File: config.mk
export PLATFORM = asap7
export DESIGN_NAME = prim_sync_debounce
export DESIGN_NICKNAME = d
export VERILOG_FILES = /design/src/rtl/prim_sync_debounce.sv
export SDC_FILE = /design/constraint.sdc
export NUM_CORES = 1
export LEC_CHECK = 0
export ABC_AREA = 0
export BUFFER_PORTS_ARGS = -buffer_cell BUFx2_ASAP7_75t_R
export CORE_MARGIN = 1
export CORE_UTILIZATION = 28
export CORNER = BC
export DETAILED_ROUTE_END_ITERATION = 12
export PLACE_DENSITY = 0.5
export SYNTH_ARGS = -nofsm -noshare
export SYNTH_HDL_FRONTEND = slang
export SYNTH_SLANG_ARGS = --single-unit
File: constraint.sdc
# times in ps, capacitances in fF
create_clock -name clk_i -period 450 [get_ports clk_i]
set_clock_uncertainty 20 [all_clocks]
set_input_delay 22.5 -clock clk_i [delete_from_list [all_inputs] [get_ports clk_i]]
set_output_delay 22.5 -clock clk_i [all_outputs]
set_load 10 [all_outputs]
File: src/rtl/prim_sync_debounce.sv
`default_nettype none
// ============================================================================
// prim_sync_debounce : two-flop synchronizer + per-bit stable-count debouncer
// Revision: 1.0
// ============================================================================

module prim_flop_2sync #(
    parameter int               Width      = 1,
    parameter logic [Width-1:0] ResetValue = '0
) (
    input  logic             clk_i,
    input  logic             rst_ni,
    input  logic [Width-1:0] d_i,
    output logic [Width-1:0] q_o
);

    logic [Width-1:0] r_sync1;
    logic [Width-1:0] r_sync2;

    always_ff @(posedge clk_i or negedge rst_ni) begin
        if (!rst_ni) begin
            r_sync1 <= ResetValue;
            r_sync2 <= ResetValue;
        end else begin
            r_sync1 <= d_i;
            r_sync2 <= r_sync1;
        end
    end

    assign q_o = r_sync2;

endmodule

module prim_sync_debounce #(
    parameter int               Width      = 4,
    parameter int               CntWidth   = 16,
    parameter logic [Width-1:0] ResetValue = '0
) (
    input  logic                clk_i,
    input  logic                rst_ni,
    input  logic [Width-1:0]    d_i,
    input  logic                en_i,
    input  logic [CntWidth-1:0] limit_i,
    output logic [Width-1:0]    q_o,
    output logic [Width-1:0]    rise_o,
    output logic [Width-1:0]    fall_o,
    output logic                busy_o
);

    typedef enum logic [0:0] {
        ST_STABLE = 1'b0,
        ST_WAIT   = 1'b1
    } state_e;

    logic [Width-1:0]    w_s;
    logic [Width-1:0]    w_wait_nxt;
    logic [CntWidth-1:0] w_limit_eff;
    logic                r_busy;

    prim_flop_2sync #(
        .Width      (Width),
        .ResetValue (ResetValue)
    ) u_sync (
        .clk_i  (clk_i),
        .rst_ni (rst_ni),
        .d_i    (d_i),
        .q_o    (w_s)
    );

    // A zero limit behaves as a single-cycle requirement.
    assign w_limit_eff = (limit_i == '0) ? {{(CntWidth-1){1'b0}}, 1'b1} : limit_i;

    for (genvar i = 0; i < Width; i++) begin : g_bit
        state_e              r_state;
        logic [CntWidth-1:0] r_cnt;
        logic                r_q;
        logic                r_rise;
        logic                r_fall;
        logic [CntWidth-1:0] w_cnt_base;
        logic [CntWidth:0]   w_cnt_inc;
        logic                w_mismatch;
        logic                w_commit;

        // One extra bit on the increment keeps the compare exact and wrap-free.
        assign w_cnt_base = (r_state == ST_WAIT) ? r_cnt : '0;
        assign w_cnt_inc  = {1'b0, w_cnt_base} + {{CntWidth{1'b0}}, 1'b1};
        assign w_mismatch = w_s[i] ^ r_q;
        assign w_commit   = w_mismatch && (w_cnt_inc >= {1'b0, w_limit_eff});

        assign w_wait_nxt[i] = en_i && w_mismatch && !w_commit;

        always_ff @(posedge clk_i or negedge rst_ni) begin
            if (!rst_ni) begin
                r_state <= ST_STABLE;
                r_cnt   <= '0;
                r_q     <= ResetValue[i];
                r_rise  <= 1'b0;
                r_fall  <= 1'b0;
            end else begin
                r_rise <= 1'b0;
                r_fall <= 1'b0;
                if (!en_i || !w_mismatch) begin
                    r_state <= ST_STABLE;
                    r_cnt   <= '0;
                end else if (w_commit) begin
                    r_q     <= w_s[i];
                    r_rise  <= w_s[i];
                    r_fall  <= ~w_s[i];
                    r_state <= ST_STABLE;
                    r_cnt   <= '0;
                end else begin
                    r_state <= ST_WAIT;
                    r_cnt   <= w_cnt_inc[CntWidth-1:0];
                end
            end
        end

        assign q_o[i]    = r_q;
        assign rise_o[i] = r_rise;
        assign fall_o[i] = r_fall;
    end

    // Built from next-state so busy lines up with the cycles a bit sits in WAIT.
    always_ff @(posedge clk_i or negedge rst_ni) begin
        if (!rst_ni) begin
            r_busy <= 1'b0;
        end else begin
            r_busy <= |w_wait_nxt;
        end
    end

    assign busy_o = r_busy;

endmodule
`default_nettype wire

File: asap7_excerpts/config.mk
# Some lines of asap7/config.mk
# The design's config.mk overrides what is set with ?=.
export DONT_USE_CELLS          = *x1p*_ASAP7* *xp*_ASAP7*
export DONT_USE_CELLS          += SDF* ICG*
export IO_PLACER_H             ?= M4
export IO_PLACER_V             ?= M5
export MIN_ROUTING_LAYER       ?= M2
export MIN_CLK_ROUTING_LAYER   ?= M4
export MAX_ROUTING_LAYER       ?= M7
File: asap7_excerpts/tech.lef
# Some lines of asap7/lef/asap7_tech_1x_201209.lef
LAYER M2
  TYPE ROUTING ;
  DIRECTION HORIZONTAL ;
  WIDTH 0.018 ;
  PITCH 0.045 0.036 ;
END M2
LAYER M3
  TYPE ROUTING ;
  DIRECTION VERTICAL ;
  PITCH 0.036 ;
  WIDTH 0.018 ;
END M3
LAYER M4
  TYPE ROUTING ;
  DIRECTION HORIZONTAL ;
  PITCH 0.048 ;
  WIDTH 0.024 ;
END M4
LAYER M5
  TYPE ROUTING ;
  DIRECTION VERTICAL ;
  PITCH 0.048 ;
  WIDTH 0.024 ;
END M5
LAYER M6
  TYPE ROUTING ;
  DIRECTION HORIZONTAL ;
  PITCH 0.064 ;
  WIDTH 0.032 ;
END M6
LAYER M7
  TYPE ROUTING ;
  DIRECTION VERTICAL ;
  PITCH 0.064 ;
  WIDTH 0.032 ;
  TYPE ROUTING ;
  DIRECTION VERTICAL ;
END M7
# Some lines of asap7/lef/asap7sc7p5t_28_R_1x_220121a.lef
SITE asap7sc7p5t
  CLASS CORE ;
  SIZE 0.054 BY 0.270 ;
END asap7sc7p5t
File: asap7_excerpts/setRC.tcl
# Some lines of asap7/setRC.tcl
# Resistance in kohm and capacitance in fF, per um of wire. Final timing uses extracted values instead.
set_layer_rc -layer M2 -resistance 4.62311E-02 -capacitance 1.84542E-01
set_layer_rc -layer M3 -resistance 3.63251E-02 -capacitance 1.53955E-01
set_layer_rc -layer M4 -resistance 2.03083E-02 -capacitance 1.89434E-01
set_layer_rc -layer M5 -resistance 1.93005E-02 -capacitance 1.71593E-01
set_layer_rc -layer M6 -resistance 1.18619E-02 -capacitance 1.76146E-01
set_layer_rc -layer M7 -resistance 1.25311E-02 -capacitance 1.47030E-01
set_wire_rc -signal -resistance 3.23151E-02 -capacitance 1.73323E-01
set_wire_rc -clock -resistance 5.13971E-02 -capacitance 1.44549E-01
File: asap7_excerpts/cells.lib
/* An excerpt, not the whole library; the values are those that the flow read. Cells: for some kinds
   of gate, the type with the most instances after synthesis (run 1). It also covers part of the
   worst setup path after synthesis (run 1). Delay tables are given for some arcs of that path, cut
   to the rows and columns near its slews and loads. Of an arc's conditions, only those that set its
   delay on the path are kept. Further tables are examples, with their first few index points only.
   All files have the units and conditions of the first. Everything else is left out. */
/* asap7/lib/NLDM/asap7sc7p5t_AO_RVT_FF_nldm_211120.lib.gz */
library (asap7sc7p5t_AO_RVT_FF_nldm_211120) {
  delay_model : table_lookup;
  capacitive_load_unit (1,ff);
  leakage_power_unit : "1pW";
  time_unit : "1ps";
  voltage_unit : "1V";
  input_threshold_pct_fall : 50;
  input_threshold_pct_rise : 50;
  nom_temperature : 0;
  nom_voltage : 0.77;
  output_threshold_pct_fall : 50;
  output_threshold_pct_rise : 50;
  slew_lower_threshold_pct_fall : 10;
  slew_lower_threshold_pct_rise : 10;
  slew_upper_threshold_pct_fall : 90;
  slew_upper_threshold_pct_rise : 90;
  operating_conditions (PVT_0P77V_0C) {
    process : 1;
    temperature : 0;
    voltage : 0.77;
  }
  lu_table_template (delay_template_7x7_x1) {
    variable_1 : input_net_transition;
    variable_2 : total_output_net_capacitance;
  }
  cell (AO21x1_ASAP7_75t_R) {
    area : 0.08748;
    pin (Y) {
      direction : output;
      function : "(A1 * A2) + (B)";
      timing () {
        related_pin : "B";
        timing_sense : positive_unate;
        timing_type : combinational;
        when : "(!A1 * A2)";
        cell_rise (delay_template_7x7_x1) {
          index_1 ("10, 20, 40, 80");
          index_2 ("0.72, 1.44");
          values ( \
            "11.8318, 13.9384", \
            "13.9533, 16.1035", \
            "16.7949, 18.9545", \
            "20.3276, 22.5761" \
          );
        }
      }
    }
    pin (A1) {
      direction : input;
      capacitance : 0.620008;
      rise_capacitance : 0.620008;
      fall_capacitance : 0.611597;
    }
    pin (A2) {
      direction : input;
      capacitance : 0.634173;
      rise_capacitance : 0.634173;
      fall_capacitance : 0.634001;
    }
    pin (B) {
      direction : input;
      capacitance : 0.634463;
      rise_capacitance : 0.626818;
      fall_capacitance : 0.634463;
    }
  }
}
/* asap7/lib/NLDM/asap7sc7p5t_INVBUF_RVT_FF_nldm_220122.lib.gz */
library (asap7sc7p5t_INVBUF_RVT_FF_nldm_211120) {
  lu_table_template (delay_template_7x7_x1) {
    variable_1 : input_net_transition;
    variable_2 : total_output_net_capacitance;
  }
  cell (BUFx3_ASAP7_75t_R) {
    area : 0.08748;
    pin (Y) {
      direction : output;
      function : "A";
      timing () {
        related_pin : "A";
        timing_sense : positive_unate;
        timing_type : combinational;
        cell_rise (delay_template_7x7_x1) {
          index_1 ("20, 40");
          index_2 ("2.88, 5.76, 11.52");
          values ( \
            "17.495, 20.3944, 25.6585", \
            "21.1285, 24.0605, 29.4169" \
          );
        }
      }
    }
    pin (A) {
      direction : input;
      capacitance : 0.693513;
      rise_capacitance : 0.693366;
      fall_capacitance : 0.693513;
    }
  }
  cell (INVx1_ASAP7_75t_R) {
    area : 0.04374;
    leakage_power () {
      value : 32.6162;
    }
    pin (Y) {
      direction : output;
      function : "!A";
    }
    pin (A) {
      direction : input;
      capacitance : 0.683716;
      rise_capacitance : 0.683678;
      fall_capacitance : 0.683716;
    }
  }
}
/* asap7/lib/NLDM/asap7sc7p5t_SIMPLE_RVT_FF_nldm_211120.lib.gz */
library (asap7sc7p5t_SIMPLE_RVT_FF_nldm_250407) {
  lu_table_template (delay_template_7x7) {
    variable_1 : input_net_transition;
    variable_2 : total_output_net_capacitance;
  }
  power_lut_template (power_template_7x7) {
    variable_1 : input_transition_time;
    variable_2 : total_output_net_capacitance;
  }
  cell (AND4x1_ASAP7_75t_R) {
    area : 0.10206;
    pin (Y) {
      direction : output;
      function : "(A * B * C * D)";
      timing () {
        related_pin : "B";
        timing_sense : positive_unate;
        timing_type : combinational;
        cell_rise (delay_template_7x7) {
          index_1 ("20, 40");
          index_2 ("0.72, 1.44");
          values ( \
            "23.2168, 26.0965", \
            "26.3191, 29.2817" \
          );
        }
      }
    }
    pin (A) {
      direction : input;
      capacitance : 0.65759;
      rise_capacitance : 0.656388;
      fall_capacitance : 0.65759;
    }
    pin (B) {
      direction : input;
      capacitance : 0.613859;
      rise_capacitance : 0.613859;
      fall_capacitance : 0.603316;
    }
    pin (C) {
      direction : input;
      capacitance : 0.612111;
      rise_capacitance : 0.612111;
      fall_capacitance : 0.600632;
    }
    pin (D) {
      direction : input;
      capacitance : 0.630056;
      rise_capacitance : 0.630056;
      fall_capacitance : 0.617848;
    }
  }
  cell (NAND3x1_ASAP7_75t_R) {
    area : 0.16038;
    pin (Y) {
      direction : output;
      function : "(!A) + (!B) + (!C)";
      timing () {
        related_pin : "C";
        timing_sense : negative_unate;
        timing_type : combinational;
        cell_rise (delay_template_7x7) {
          index_1 ("5, 10, 20, 40");
          index_2 ("1.44, 2.88");
          values ( \
            "12.9302, 16.903", \
            "14.5585, 18.5541", \
            "17.9823, 21.9882", \
            "23.981, 28.7165" \
          );
        }
      }
    }
    pin (A) {
      direction : input;
      capacitance : 1.42068;
      rise_capacitance : 1.41627;
      fall_capacitance : 1.42068;
    }
    pin (B) {
      direction : input;
      capacitance : 1.38196;
      rise_capacitance : 1.38196;
      fall_capacitance : 1.33708;
    }
    pin (C) {
      direction : input;
      capacitance : 1.33341;
      rise_capacitance : 1.33341;
      fall_capacitance : 1.28371;
    }
  }
  cell (NOR2x1_ASAP7_75t_R) {
    area : 0.08748;
    cell_leakage_power : 45.8729;
    leakage_power () {
      value : 45.8729;
    }
    pin (Y) {
      direction : output;
      function : "(!A * !B)";
    }
    pin (A) {
      direction : input;
      capacitance : 1.08944;
      rise_capacitance : 1.05275;
      fall_capacitance : 1.08944;
    }
    pin (B) {
      direction : input;
      capacitance : 1.10419;
      rise_capacitance : 1.10419;
      fall_capacitance : 1.10223;
    }
  }
  cell (NOR3x1_ASAP7_75t_R) {
    area : 0.16038;
    pin (Y) {
      direction : output;
      function : "(!A * !B * !C)";
      timing () {
        related_pin : "A";
        timing_sense : negative_unate;
        timing_type : combinational;
        cell_rise (delay_template_7x7) {
          index_1 ("10, 20, 40");
          index_2 ("1.44, 2.88, 5.76");
          values ( \
            "9.92119, 13.8058, 21.4021", \
            "12.2477, 16.7024, 24.3232", \
            "15.2238, 20.8781, 30.1026" \
          );
        }
      }
    }
    pin (A) {
      direction : input;
      capacitance : 1.43523;
      rise_capacitance : 1.43523;
      fall_capacitance : 1.43052;
    }
    pin (B) {
      direction : input;
      capacitance : 1.39649;
      rise_capacitance : 1.34722;
      fall_capacitance : 1.39649;
    }
    pin (C) {
      direction : input;
      capacitance : 1.3572;
      rise_capacitance : 1.30257;
      fall_capacitance : 1.3572;
    }
  }
  cell (XNOR2x2_ASAP7_75t_R) {
    area : 0.16038;
    cell_leakage_power : 154.365;
    leakage_power () {
      value : 154.365;
    }
    pin (Y) {
      direction : output;
      function : "(A * B) + (!A * !B)";
      timing () {
        related_pin : "A";
        timing_sense : non_unate;
        timing_type : combinational;
        cell_rise (delay_template_7x7) {
          index_1 ("20, 40, 80");
          index_2 ("1.44, 2.88, 5.76");
          values ( \
            "23.9129, 26.1828, 30.26", \
            "26.8231, 29.0927, 33.1683", \
            "31.0096, 33.2846, 37.3655" \
          );
        }
      }
      internal_power () {
        related_pin : "B";
        rise_power (power_template_7x7) {
          index_1 ("5, 10");
          index_2 ("1.44, 2.88, 5.76");
          values ( \
            "1.28126, 1.30148, 1.31864", \
            "1.26902, 1.28803, 1.30624" \
          );
        }
      }
    }
    pin (A) {
      direction : input;
      capacitance : 1.08224;
      rise_capacitance : 1.07583;
      fall_capacitance : 1.08224;
    }
    pin (B) {
      direction : input;
      capacitance : 1.01434;
      rise_capacitance : 1.01434;
      fall_capacitance : 0.918217;
    }
  }
}
/* asap7/lib/NLDM/asap7sc7p5t_SEQ_RVT_FF_nldm_220123.lib */
library (asap7sc7p5t_SEQ_RVT_FF_nldm_220123) {
  lu_table_template (delay_template_7x7) {
    variable_1 : input_net_transition;
    variable_2 : total_output_net_capacitance;
  }
  power_lut_template (passive_power_template_7x1) {
    variable_1 : input_transition_time;
  }
  cell (DFFASRHQNx1_ASAP7_75t_R) {
    area : 0.37908;
    leakage_power () {
      value : 190.671;
    }
    pin (QN) {
      direction : output;
      function : "IQN";
      timing () {
        related_pin : "CLK";
        timing_sense : non_unate;
        timing_type : rising_edge;
        cell_fall (delay_template_7x7) {
          index_1 ("5, 10");
          index_2 ("1.44, 2.88, 5.76");
          values ( \
            "40.4407, 46.7566, 56.3899", \
            "41.9779, 48.2945, 57.9249" \
          );
        }
      }
    }
    pin (CLK) {
      direction : input;
      capacitance : 0.503152;
      rise_capacitance : 0.503152;
      fall_capacitance : 0.502958;
      internal_power () {
        when : "(!D * !RESETN * !SETN * !QN)";
        rise_power (passive_power_template_7x1) {
          index_1 ("5, 10, 20");
          values ( \
            "0.3345, 0.32966, 0.324972" \
          );
        }
      }
    }
    pin (D) {
      direction : input;
      capacitance : 0.623429;
      rise_capacitance : 0.623429;
      fall_capacitance : 0.620511;
    }
    pin (RESETN) {
      direction : input;
      capacitance : 0.802909;
      rise_capacitance : 0.802909;
      fall_capacitance : 0.800303;
    }
    pin (SETN) {
      direction : input;
      capacitance : 1.16446;
      rise_capacitance : 1.16211;
      fall_capacitance : 1.16446;
    }
    ff (IQN,IQNN) {
      clear : "!SETN";
      clocked_on : "CLK";
      next_state : "!D";
      preset : "!RESETN";
    }
  }
}
### Use of the excerpt's cells after synthesis (run 1)

Cells by type
* DFFASRHQNx1: count 89, area of all instances 33.738 um2
* INVx1: count 69, area of all instances 3.018 um2
* NOR2x1: count 61, area of all instances 5.336 um2
* XNOR2x2: count 52, area of all instances 8.340 um2
* AO21x1: count 17, area of all instances 1.487 um2
* NOR3x1: count 13, area of all instances 2.085 um2
* AND4x1: count 13, area of all instances 1.327 um2
* NAND3x1: count 5, area of all instances 0.802 um2
* BUFx3: count 5, area of all instances 0.437 um2
* types not in the excerpt (35): count 448, area of all instances 48.843 um2
* all cells: count 772, area of all instances 105.413 um2

### Worst setup path after synthesis (run 1), arc by arc

No wires, ideal clock.

* path kind: register to register
* launch clock arrival: 0.0 ps

Arcs
* DFFASRHQNx1: pins CLK -> QN, edges rise -> fall, slew at the input 0.0 ps, fanout 7, load capacitance 5.06 fF, arc delay 52.5 ps, output arrival 52.5 ps
* OR4x1: pins D -> Y, edges fall -> fall, slew at the input 37.2 ps, fanout 3, load capacitance 1.84 fF, arc delay 34.1 ps, output arrival 86.6 ps
* BUFx2: pins A -> Y, edges fall -> fall, slew at the input 16.0 ps, fanout 10, load capacitance 9.32 fF, arc delay 27.2 ps, output arrival 113.8 ps
* NOR3x1: pins A -> Y, edges fall -> rise, slew at the input 25.9 ps, fanout 3, load capacitance 2.26 fF, arc delay 15.9 ps, output arrival 129.7 ps
* AND4x1: pins B -> Y, edges rise -> rise, slew at the input 23.0 ps, fanout 1, load capacitance 0.58 fF, arc delay 23.1 ps, output arrival 152.8 ps
* BUFx2: pins A -> Y, edges rise -> rise, slew at the input 9.7 ps, fanout 6, load capacitance 5.98 fF, arc delay 21.0 ps, output arrival 173.8 ps
* XNOR2x2: pins A -> Y, edges rise -> rise, slew at the input 20.6 ps, fanout 3, load capacitance 2.41 fF, arc delay 25.5 ps, output arrival 199.3 ps
* AOI21x1: pins A2 -> Y, edges rise -> fall, slew at the input 12.0 ps, fanout 1, load capacitance 1.28 fF, arc delay 8.5 ps, output arrival 207.7 ps
* NAND3x1: pins C -> Y, edges fall -> rise, slew at the input 14.4 ps, fanout 4, load capacitance 2.77 fF, arc delay 19.8 ps, output arrival 227.5 ps
* AO21x1: pins B -> Y, edges rise -> rise, slew at the input 27.2 ps, fanout 1, load capacitance 0.52 fF, arc delay 14.4 ps, output arrival 241.9 ps
* AND5x1: pins D -> Y, edges rise -> rise, slew at the input 6.7 ps, fanout 9, load capacitance 5.47 fF, arc delay 42.4 ps, output arrival 284.2 ps
* BUFx3: pins A -> Y, edges rise -> rise, slew at the input 39.4 ps, fanout 10, load capacitance 5.81 fF, arc delay 24.0 ps, output arrival 308.2 ps
* AND2x2: pins B -> Y, edges rise -> rise, slew at the input 15.5 ps, fanout 1, load capacitance 0.62 fF, arc delay 16.1 ps, output arrival 324.3 ps

* arrival: 324.3 ps
* data required time: 415.4 ps
* slack: 91.1 ps

==> results of run 1 <==
layer usage:
metal	wire length, µm	GRT usage	up-vias
M4	139	0.0139	27
M2	1030	0.152	4143
M7	0	0	-
M1	-	-	2802
M3	1140	0.125	282
M5	27	0.0104	0
M6	0	0	0
area by class of cell:
cell class                 instances  area (µm²)  share of cell area
tie                               89        3.89              0.0336
multi-input combinational        555        63.5               0.548
clock inverter                     1      0.0875            0.000755
timing repair buffer              76        5.85              0.0504
clock buffer                      14        1.71              0.0147
inverter                          69        3.02              0.0260
tap                              142        4.14              0.0357
sequential                        89        33.7               0.291
cells by family (layout without fill, tap and decap cells):
logic type,count (synthesis),after routing,share of synthesized area
and+or+nand+nor,335,335,0.310
AOI/OAI and AO/OA,141,141,0.177
buffers and inverters,127,160,0.0775
DFF,89,89,0.320
xor gates and xnor gates,61,61,0.0928
adders and majority gates,18,18,0.0224
other,1,89,0.000415
flip-flops by register name, indices dropped and copies added, names as in the netlist:
| register | flops |
|---|---|
| busy_o | 1 |
| g_bit.r_cnt | 64 |
| g_bit.r_fall | 4 |
| g_bit.r_q | 4 |
| g_bit.r_rise | 4 |
| g_bit.r_state | 4 |
| u_sync.q_o | 4 |
| u_sync.r_sync1 | 4 |
power by group:
| part | switching [W] | internal (W) | total [W] |
|---|---|---|---|
| Combinational | 0.0000588 | 0.0000333 | 0.0000922 |
| Sequential | 0.00000569 | 0.000179 | 0.000184 |
| Clock | 0.000104 | 0.0000946 | 0.000199 |
worst max path at each step:
stage / start / to / slack (ps)
floorplan: g_bit[2].r_cnt[0] / g_bit[2].r_cnt[10] / 91
global placement: g_bit[2].r_cnt[0] / g_bit[2].r_cnt[0] / 54
detailed placement: g_bit[0].r_state / g_bit[0].r_cnt[10] / 52
CTS: g_bit[3].r_state / g_bit[3].r_cnt[15] / 48
global route: g_bit[0].r_cnt[3] / g_bit[0].r_cnt[13] / 35
finish: g_bit[0].r_state / g_bit[0].r_cnt[13] / 44
placed cells by master, fill, tap and decap left out, types with 15 or more instances in the layout:
cell type     n
OA211x2      15
AND2x4       16
OA21x2       29
BUFx2        65
AND2x2       47
OR4x1        30
MAJx2        18
DFFASRHQNx1  89
AO21x1       17
TIEHIx1      89
XNOR2x2      52
NAND2x1      22
OR3x1        50
AND3x1       21
INVx1        69
OR2x2        40
NOR2x1       61
stage by stage:
step / hold WS (ps) / area [µm²]
3_5_place_dp: 3.64 / 112
3_3_place_gp: 3.80 / 112
5_1_grt: 4.22 / 116
4_1_cts: 4.22 / 116
6_report: 6.23 / 116
2_1_floorplan: -14.4 / 109
cell usage after synthesis, drive strengths merged, types with 6 or more instances:
master / number / area share
DFFASRHQN: 89 / 0.32
OAI22: 6 / 0.0083
AND3: 22 / 0.018
AO211: 6 / 0.013
OA21: 29 / 0.028
XNOR2: 52 / 0.079
AOI21: 10 / 0.011
OAI21: 13 / 0.014
NOR2: 62 / 0.052
OA22: 8 / 0.011
OR5: 13 / 0.014
NOR3: 13 / 0.020
XOR2: 9 / 0.014
OR4: 30 / 0.029
OA211: 15 / 0.017
MAJ: 18 / 0.022
OA31: 8 / 0.017
BUF: 58 / 0.049
AOI22: 6 / 0.0083
AND2: 63 / 0.061
OR3: 50 / 0.041
AO21: 17 / 0.014
OR2: 40 / 0.033
AND4: 13 / 0.013
INV: 69 / 0.029
NAND2: 22 / 0.018
critical path, cell delays in order (launching register included):
cell and delay [ps]:
DFFASRHQNx1 65, BUFx6f 26, BUFx3 23, OR5x1 35, OR5x1 33, OA211x2 27
AO221x1 26, OR4x1 25, OA221x2 32, AND3x2 36, OA211x2 42
==> results.json, run 1 <==
{
  "status": "complete, no violations",
  "ant_nets": 0,
  "viasPerCell": 7.01,
  "drive_gt1_frac": 0.390,
  "postLayoutCoreUtil": 0.313,
  "yosysSeqAreaShare": 0.320,
  "vdd_drop_max_mv": 1.67,
  "fillers": 1774,
  "setup_viol": 0,
  "dieArea_um2": 458,
  "diodes": 0,
  "period_share": 0.903,
  "rsz0062_at_grt": "false",
  "instances_no_fill": 1035,
  "pre_cts_ws_ps": 52.1,
  "synth_cells": 772,
  "synth_area_um2": 105,
  "synth_ff_type": "DFFASRHQNx1",
  "post-cts-setup-buffer-count": 0,
  "pin_count": 36,
  "clk_pin_slew_ps": 21,
  "grt_max_degree": 48,
  "place_hpwl_um": 1700,
  "finalPower_w": 0.000475,
  "root_buffer": "BUFx4",
  "nets": 912,
  "synth_cell_types": 44,
  "required_ps": 475,
  "drc_errors": 0,
  "vias": 7254,
  "dp.cells": 992,
  "grt_pass1_vias": 6618,
  "async_reset_ff_frac": 1.00,
  "io_buffers": 35,
  "timing.rr.end": "g_bit[0].r_cnt[13]",
  "yosys_warnings": 1,
  "ys_ff_latch": 89,
  "cts.path.max_buffers": 2,
  "grt_use_total": 0.0622,
  "routed_wl_um": 2340,
  "hp-class": "primary input to flip-flop",
  "drtPass1Iterations": 4,
  "r2r_slack_ps": 44,
  "r2r_start": "g_bit[0].r_state",
  "initial_core_util": 0.284,
  "hold_viol": 0,
  "worst_slew_pin_slew_ps": 137,
  "grt_pass1_wl_um": 3560,
  "cts_buffers": 9,
  "power_density_mw_per_mm2": 4100,
  "clock-sinks": 89,
  "drv_slew": 0,
  "wl_per_cell_um": 2.26,
  "row_count": 71,
  "p_leak_nw": 62.3,
  "cts_tree": "done",
  "die_y_um": 21.4,
  "area_growth_pct": 9.94,
  "insertion_delay_ps": 51,
  "maxSlewHeadroom": 0.572,
  "gp_congestion": 0.556,
  "grt_overflow": 0,
  "max_freq_mhz": 2460,
  "critPathArrivalTime_ps": 431,
  "avgSynthCellArea_um2": 0.137,
  "dr.first_iter.drc_count": 119,
  "worst_slack_ps": 43.7,
  "finalCriticalPeriod_ps": 406,
  "crit_type": "flip-flop to flip-flop",
  "post_cts_resized": 0,
  "ctsHoldBuffers": 28,
  "start_kind": "flip-flop",
  "path_max_fanout": 18,
  "hold-path-cell-count": 4,
  "core_area_um2": 371,
  "maxCapViolCount": 0,
  "min_from": "en_i",
  "fin_tns_setup_ps": 0,
  "worst-r2r-cell-count": 10,
  "die_x_um": 21.4,
  "endpoint_kind": "flip-flop",
  "hold_end": "g_bit[0].r_rise",
  "ctsHtreeMaxLevel": 3
}
Note: power is estimated with default switching activity, not from simulation.
==> inputs of run 2 (changes only) <==
--- a/config.mk
+++ b/config.mk
@@ -6,5 +6,5 @@
 export NUM_CORES = 1
 export LEC_CHECK = 0
-export ABC_AREA = 0
+export ABC_AREA = 1
 export BUFFER_PORTS_ARGS = -buffer_cell BUFx2_ASAP7_75t_R
 export CORE_MARGIN = 1
--- a/constraint.sdc
+++ b/constraint.sdc
@@ -4,3 +4,3 @@
 set_input_delay 22.5 -clock clk_i [delete_from_list [all_inputs] [get_ports clk_i]]
 set_output_delay 22.5 -clock clk_i [all_outputs]
-set_load 10 [all_outputs]
+set_load 2 [all_outputs]
==> results.json, run 2 <==
{
  "status": "complete, no violations",
  "synth_comb_area_leader": "simple AND/OR/NAND/NOR gates",
  "cts.path.max_buffers": 2,
  "synth.most_common_cell": "INVx1",
  "maxCapViolCount": 0,
  "required_ps": 461,
  "synthAdderAreaFrac": 0.00589,
  "synth_area_leaders": "DFFASRHQNx1 (25%), NAND2x1 (11%), NOR2x1 (10%)",
  "fin_tns_setup_ps": 0,
  "crit_type": "flip-flop to flip-flop",
  "drc_errors": 0,
  "synth_top_cell_area_share": 0.253,
  "crit_chain": "NOR2x2 -> NAND2x2 -> NOR2x2 -> NAND2x2 -> NOR2x2 -> NAND2x2 -> NAND3x1 -> NAND3x1 -> NOR2x1 -> NAND2x1 -> NOR2x1 -> NOR3x2 -> NOR2x1 -> NAND2x1",
  "postLayoutCoreUtil": 0.308,
  "cts_buffers": 9,
  "yosys_warnings": 1,
  "endpoint_kind": "flip-flop",
  "initial_core_util": 0.284,
  "pin_count": 36,
  "min_from": "d_i[0]",
  "start_kind": "flip-flop",
  "final_cell_mix": "INVx1 (171), NAND2x1 (167), NOR2x1 (160)",
  "top_register": "g_bit.r_cnt",
  "root_buffer": "BUFx8",
  "drtPass1Iterations": 4,
  "insertion_delay_ps": 46,
  "multi_input_area_um2": 87.1,
  "hold_end": "u_sync.r_sync1[0]",
  "synth_top_area_cell": "DFFASRHQNx1",
  "drv_slew": 0,
  "r2r_start": "g_bit[3].r_state",
  "cp.buffers_inverters": 0,
  "cp_top_family": "simple AND/OR/NAND/NOR gates",
  "finalPower_w": 0.000509,
  "ys_ff_latch": 89,
  "async_reset_ff_frac": 1.00,
  "gp_congestion": 0.543,
  "layout_commonest_cell": "INVx1",
  "synth_ff_type": "DFFASRHQNx1",
  "p_leak_nw": 75.7,
  "clk_pin_slew_ps": 14,
  "core_area_um2": 470,
  "power_density_mw_per_mm2": 3510,
  "synth_compound_area_frac": 0.159,
  "row_count": 80,
  "die_x_um": 23.8,
  "timing.rr.end": "busy_o",
  "grt_pass1_wl_um": 4330,
  "io_buffers": 35,
  "dr.first_iter.drc_count": 118,
  "r2r_slack_ps": 51,
  "area_growth_pct": 8.46,
  "synth_area_um2": 134,
  "drive_gt1_frac": 0.232,
  "setup_viol": 0,
  "path_max_fanout": 15,
  "hold_viol": 0,
  "viasPerCell": 6.26,
  "ff_latch_area_um2": 33.7,
  "worst-r2r-cell-count": 14,
  "period_share": 0.886,
  "diodes": 0,
  "maxSlewHeadroom": 0.411,
  "cts_tree": "done",
  "routed_wl_um": 2770,
  "critical_path.slowest_cell": "DFFASRHQNx1",
  "grt_pass1_vias": 8105,
  "grt_max_degree": 53,
  "m2_usage": 0.145,
  "clock-sinks": 89,
  "wl_per_cell_um": 2.02,
  "synth_cell_types": 36,
  "critPathMaxStageDelay_ps": 84,
  "yosys-top-cells-count": "INVx1 (171), NAND2x1 (167), NOR2x1 (160)",
  "rsz0062_at_grt": "false",
  "max_freq_mhz": 2510,
  "top_usage_layer": "M2",
  "synthSimpleGateAreaFrac": 0.442,
  "vdd_drop_max_mv": 2.70,
  "ctsHtreeMaxLevel": 3,
  "largest_reg_flops": 64,
  "die_y_um": 23.8,
  "avgSynthCellArea_um2": 0.124,
  "synth_xor_area_frac": 0.0449,
  "grt_overflow": 0,
  "fillers": 2312,
  "yosysSeqAreaShare": 0.253,
  "worst_slew_pin_slew_ps": 188,
  "critPathArrivalTime_ps": 410,
  "hold-path-cell-count": 5,
  "dieArea_um2": 568,
  "vias": 8563,
  "m3_usage": 0.128,
  "ant_nets": 0,
  "finalCriticalPeriod_ps": 399,
  "m4_usage": 0.0127,
  "synth_cells": 1079,
  "place_hpwl_um": 2220,
  "hold_slack_ps": 3.95,
  "grt_use_total": 0.0623,
  "nets": 1226,
  "hp-class": "primary input to flip-flop"
}
[run 2: per-layer routing]
metal	wire length, µm	vias up	part of all wire
M7	0	-	0
M6	0	0	0
M5	76	0	0.027
M4	116	47	0.042
M3	1400	230	0.51
M2	1180	4838	0.42
M1	-	3448	-
[run 2: worst max-delay path by stage]
stage / startpoint / to / slack [ps] / cells after the start
6_report: g_bit[3].r_state / busy_o / 51 / 14
5_1_grt: g_bit[3].r_state / busy_o / 35 / 16
4_1_cts: g_bit[0].r_state / g_bit[0].r_cnt[12] / 50 / 14
3_5_place_dp: g_bit[0].r_state / g_bit[0].r_cnt[12] / 53 / 14
3_3_place_gp: g_bit[0].r_state / g_bit[0].r_cnt[12] / 53 / 14
2_1_floorplan: g_bit[1].r_state / g_bit[1].r_cnt[7] / 132 / 14
[run 2: area by class of cell]
cell class | instances | area share
multi-input cells | 768 | 0.601
repair buffers | 64 | 0.0334
clock buffers | 9 | 0.0109
flip-flops and latches | 89 | 0.233
tie cells | 89 | 0.0269
clock inverters | 7 | 0.00584
well taps | 160 | 0.0322
inverters | 182 | 0.0565
[run 2: cells by family (layout without fill, tap and decap cells)]
logic type | count (synthesis) | count (layout)
buffers and inverters | 221 | 262
XOR/XNOR | 37 | 37
adder cells (fa/ha/maj) | 6 | 6
other | 1 | 89
AO/OA/AOI/OAI | 185 | 185
flip-flops | 89 | 89
AND/OR/NAND/NOR | 540 | 540
[run 2: power breakdown]
| group | internal, W | total [W] | switching, W |
|---|---|---|---|
| logic | 0.0000301 | 0.000101 | 0.0000711 |
| clock network | 0.000101 | 0.000226 | 0.000125 |
| registers | 0.000176 | 0.000181 | 0.00000497 |
| total | 0.000307 | 0.000509 | 0.000201 |
[run 2: worst min-delay path, delay by kind of cell]
family,cells,cell delay (ps)
buf+inv,5,59
[run 2: per-stage QoR]
stage	std cells	cell area (µm²)	setup slack, ps
3_5_place_dp	1331	141	52.6
6_report	1368	145	51.3
3_3_place_gp	1331	141	53.4
2_1_floorplan	1167	137	132
4_1_cts	1368	145	50.3
5_1_grt	1368	145	34.7
[run 2: repair_timing]
action | CTS | global route
setup buffers | 0 | 0
setup endpoints to repair | 0 | 0
hold buffers | 21 | 0
gates resized for setup | 0 | 0
endpoints found under the hold margin | 44 | 0
==> inputs of run 3 (changes only) <==
==> constraint.sdc (replaced) <==
# times in ps, capacitances in fF
create_clock -name clk_i -period 450 [get_ports clk_i]
set_clock_uncertainty 20 [all_clocks]
set_input_delay 45 -clock clk_i [delete_from_list [all_inputs] [get_ports clk_i]]
set_output_delay 45 -clock clk_i [all_outputs]
set_load 2 [all_outputs]
==> results.json, run 3 (same netlist as run 2, synthesis figures left out) <==
{
  "status": "complete, no violations",
  "start_kind": "flip-flop",
  "post-cts-setup-buffer-count": 0,
  "cts_tree": "done",
  "setup_viol": 0,
  "ctsHoldBuffers": 12,
  "endpoint_kind": "flip-flop",
  "area_growth_pct": 8.08,
  "maxSlewHeadroom": 0.369,
  "insertion_delay_ps": 46,
  "initial_core_util": 0.284,
  "crit_type": "flip-flop to flip-flop",
  "dieArea_um2": 568,
  "grt_pass1_vias": 8094,
  "required_ps": 460,
  "period_share": 0.883,
  "pin_count": 36,
  "layout_commonest_cell": "INVx1",
  "die_y_um": 23.8,
  "ctsHtreeMaxLevel": 3,
  "rsz0062_at_grt": "false",
  "grt_use_total": 0.0623,
  "finalPower_w": 0.000528,
  "fillers": 2247,
  "row_count": 80,
  "hp-class": "flip-flop to flip-flop",
  "path_max_fanout": 12,
  "final_cell_mix": "INVx1 (171), NAND2x1 (167), NOR2x1 (160)",
  "io_buffers": 35,
  "grt_max_degree": 57,
  "fin_tns_setup_ps": 0,
  "grt_overflow": 0,
  "wl_per_cell_um": 2.05,
  "dr.first_iter.drc_count": 98,
  "max_freq_mhz": 2520,
  "dp.cells": 1332,
  "drv_slew": 0,
  "vdd_drop_max_mv": 3.11,
  "maxCapViolCount": 0,
  "cts_buffers": 9,
  "place_hpwl_um": 2240,
  "die_x_um": 23.8,
  "drtPass1Iterations": 4,
  "grt_pass1_wl_um": 4330,
  "post_cts_resized": 0,
  "p_leak_nw": 75.7,
  "ant_nets": 0,
  "hold_viol": 0,
  "r2r_slack_ps": 53,
  "top_register": "g_bit.r_cnt",
  "root_buffer": "BUFx8",
  "critPathArrivalTime_ps": 407,
  "postLayoutCoreUtil": 0.307,
  "hold_slack_ps": 10.1,
  "worst_slew_pin_slew_ps": 202,
  "power_density_mw_per_mm2": 3660,
  "vias": 8516,
  "drive_gt1_frac": 0.227,
  "largest_reg_flops": 64,
  "drc_errors": 0,
  "instances_no_fill": 1360,
  "clock-sinks": 89,
  "core_area_um2": 470,
  "cts.path.max_buffers": 2,
  "gp_congestion": 0.543,
  "viasPerCell": 6.26,
  "diodes": 0,
  "routed_wl_um": 2790,
  "clk_pin_slew_ps": 15,
  "nets": 1218,
  "finalCriticalPeriod_ps": 397
}
run 3: cell count changes in the layout (fill, tap and decap cells not counted), sizes merged:
cell	before	now
INV	188	187
CKINVDC	1	0
BUF	73	67
run 3: layout make-up:
type	count	area, µm²	area share
clock buffer	11	2.04	0.0141
multi-input combinational	768	87.1	0.604
tie	89	3.89	0.0270
sequential	89	33.7	0.234
inverter	182	8.18	0.0567
timing repair buffer	56	4.27	0.0296
clock inverter	5	0.437	0.00303
tap	160	4.67	0.0323
run 3: layer usage:
metal	vias up	global-route usage	routed length (µm)
M1	3430	-	-
M2	4801	0.143	1160
M3	233	0.129	1440
M4	52	0.0136	117
M5	0	0.0161	72
M6	0	0	0
M7	-	0	0
run 3: critical path, cell delays in order (launching register included):
cell and delay, ps:
DFFASRHQNx1 64, BUFx3 38, NOR2x1 20, NAND2x1 15, NOR2x1 13, NAND2x2 15
XOR2x2 35, XOR2x2 27, NOR2x1 8, AND2x2 16, AOI21x1 16, NOR2x2 17
NOR3x2 29, INVx3 22, AOI21x1 14
run 3: stage by stage:
step | instance area [µm²] | worst slack [ps]
after global routing | 144 | 31.7
after global placement | 141 | 52.6
after CTS | 144 | 48.4
after floorplan | 137 | 132
final | 144 | 52.8
after detailed placement | 141 | 51.3
run 3: power breakdown:
part           total (W)  internal [W]  switching (W)
Clock           0.000246      0.000127       0.000119
Sequential      0.000182      0.000177     0.00000499
Combinational   0.000100     0.0000291      0.0000709
run 3: path summary, 6_finish.rpt:
kind / start / end / depth (start not counted)
min in group asynchronous: rst_ni / g_bit[1].r_cnt[15] / 1
max reg2reg: g_bit[0].r_state / g_bit[0].r_cnt[12] / 14
max in group asynchronous: rst_ni / u_sync.q_o[0] / 2
max: g_bit[0].r_state / g_bit[0].r_cnt[12] / 14
min: u_sync.r_sync1[2] / u_sync.q_o[2] / 1
min reg2reg: u_sync.r_sync1[2] / u_sync.q_o[2] / 1
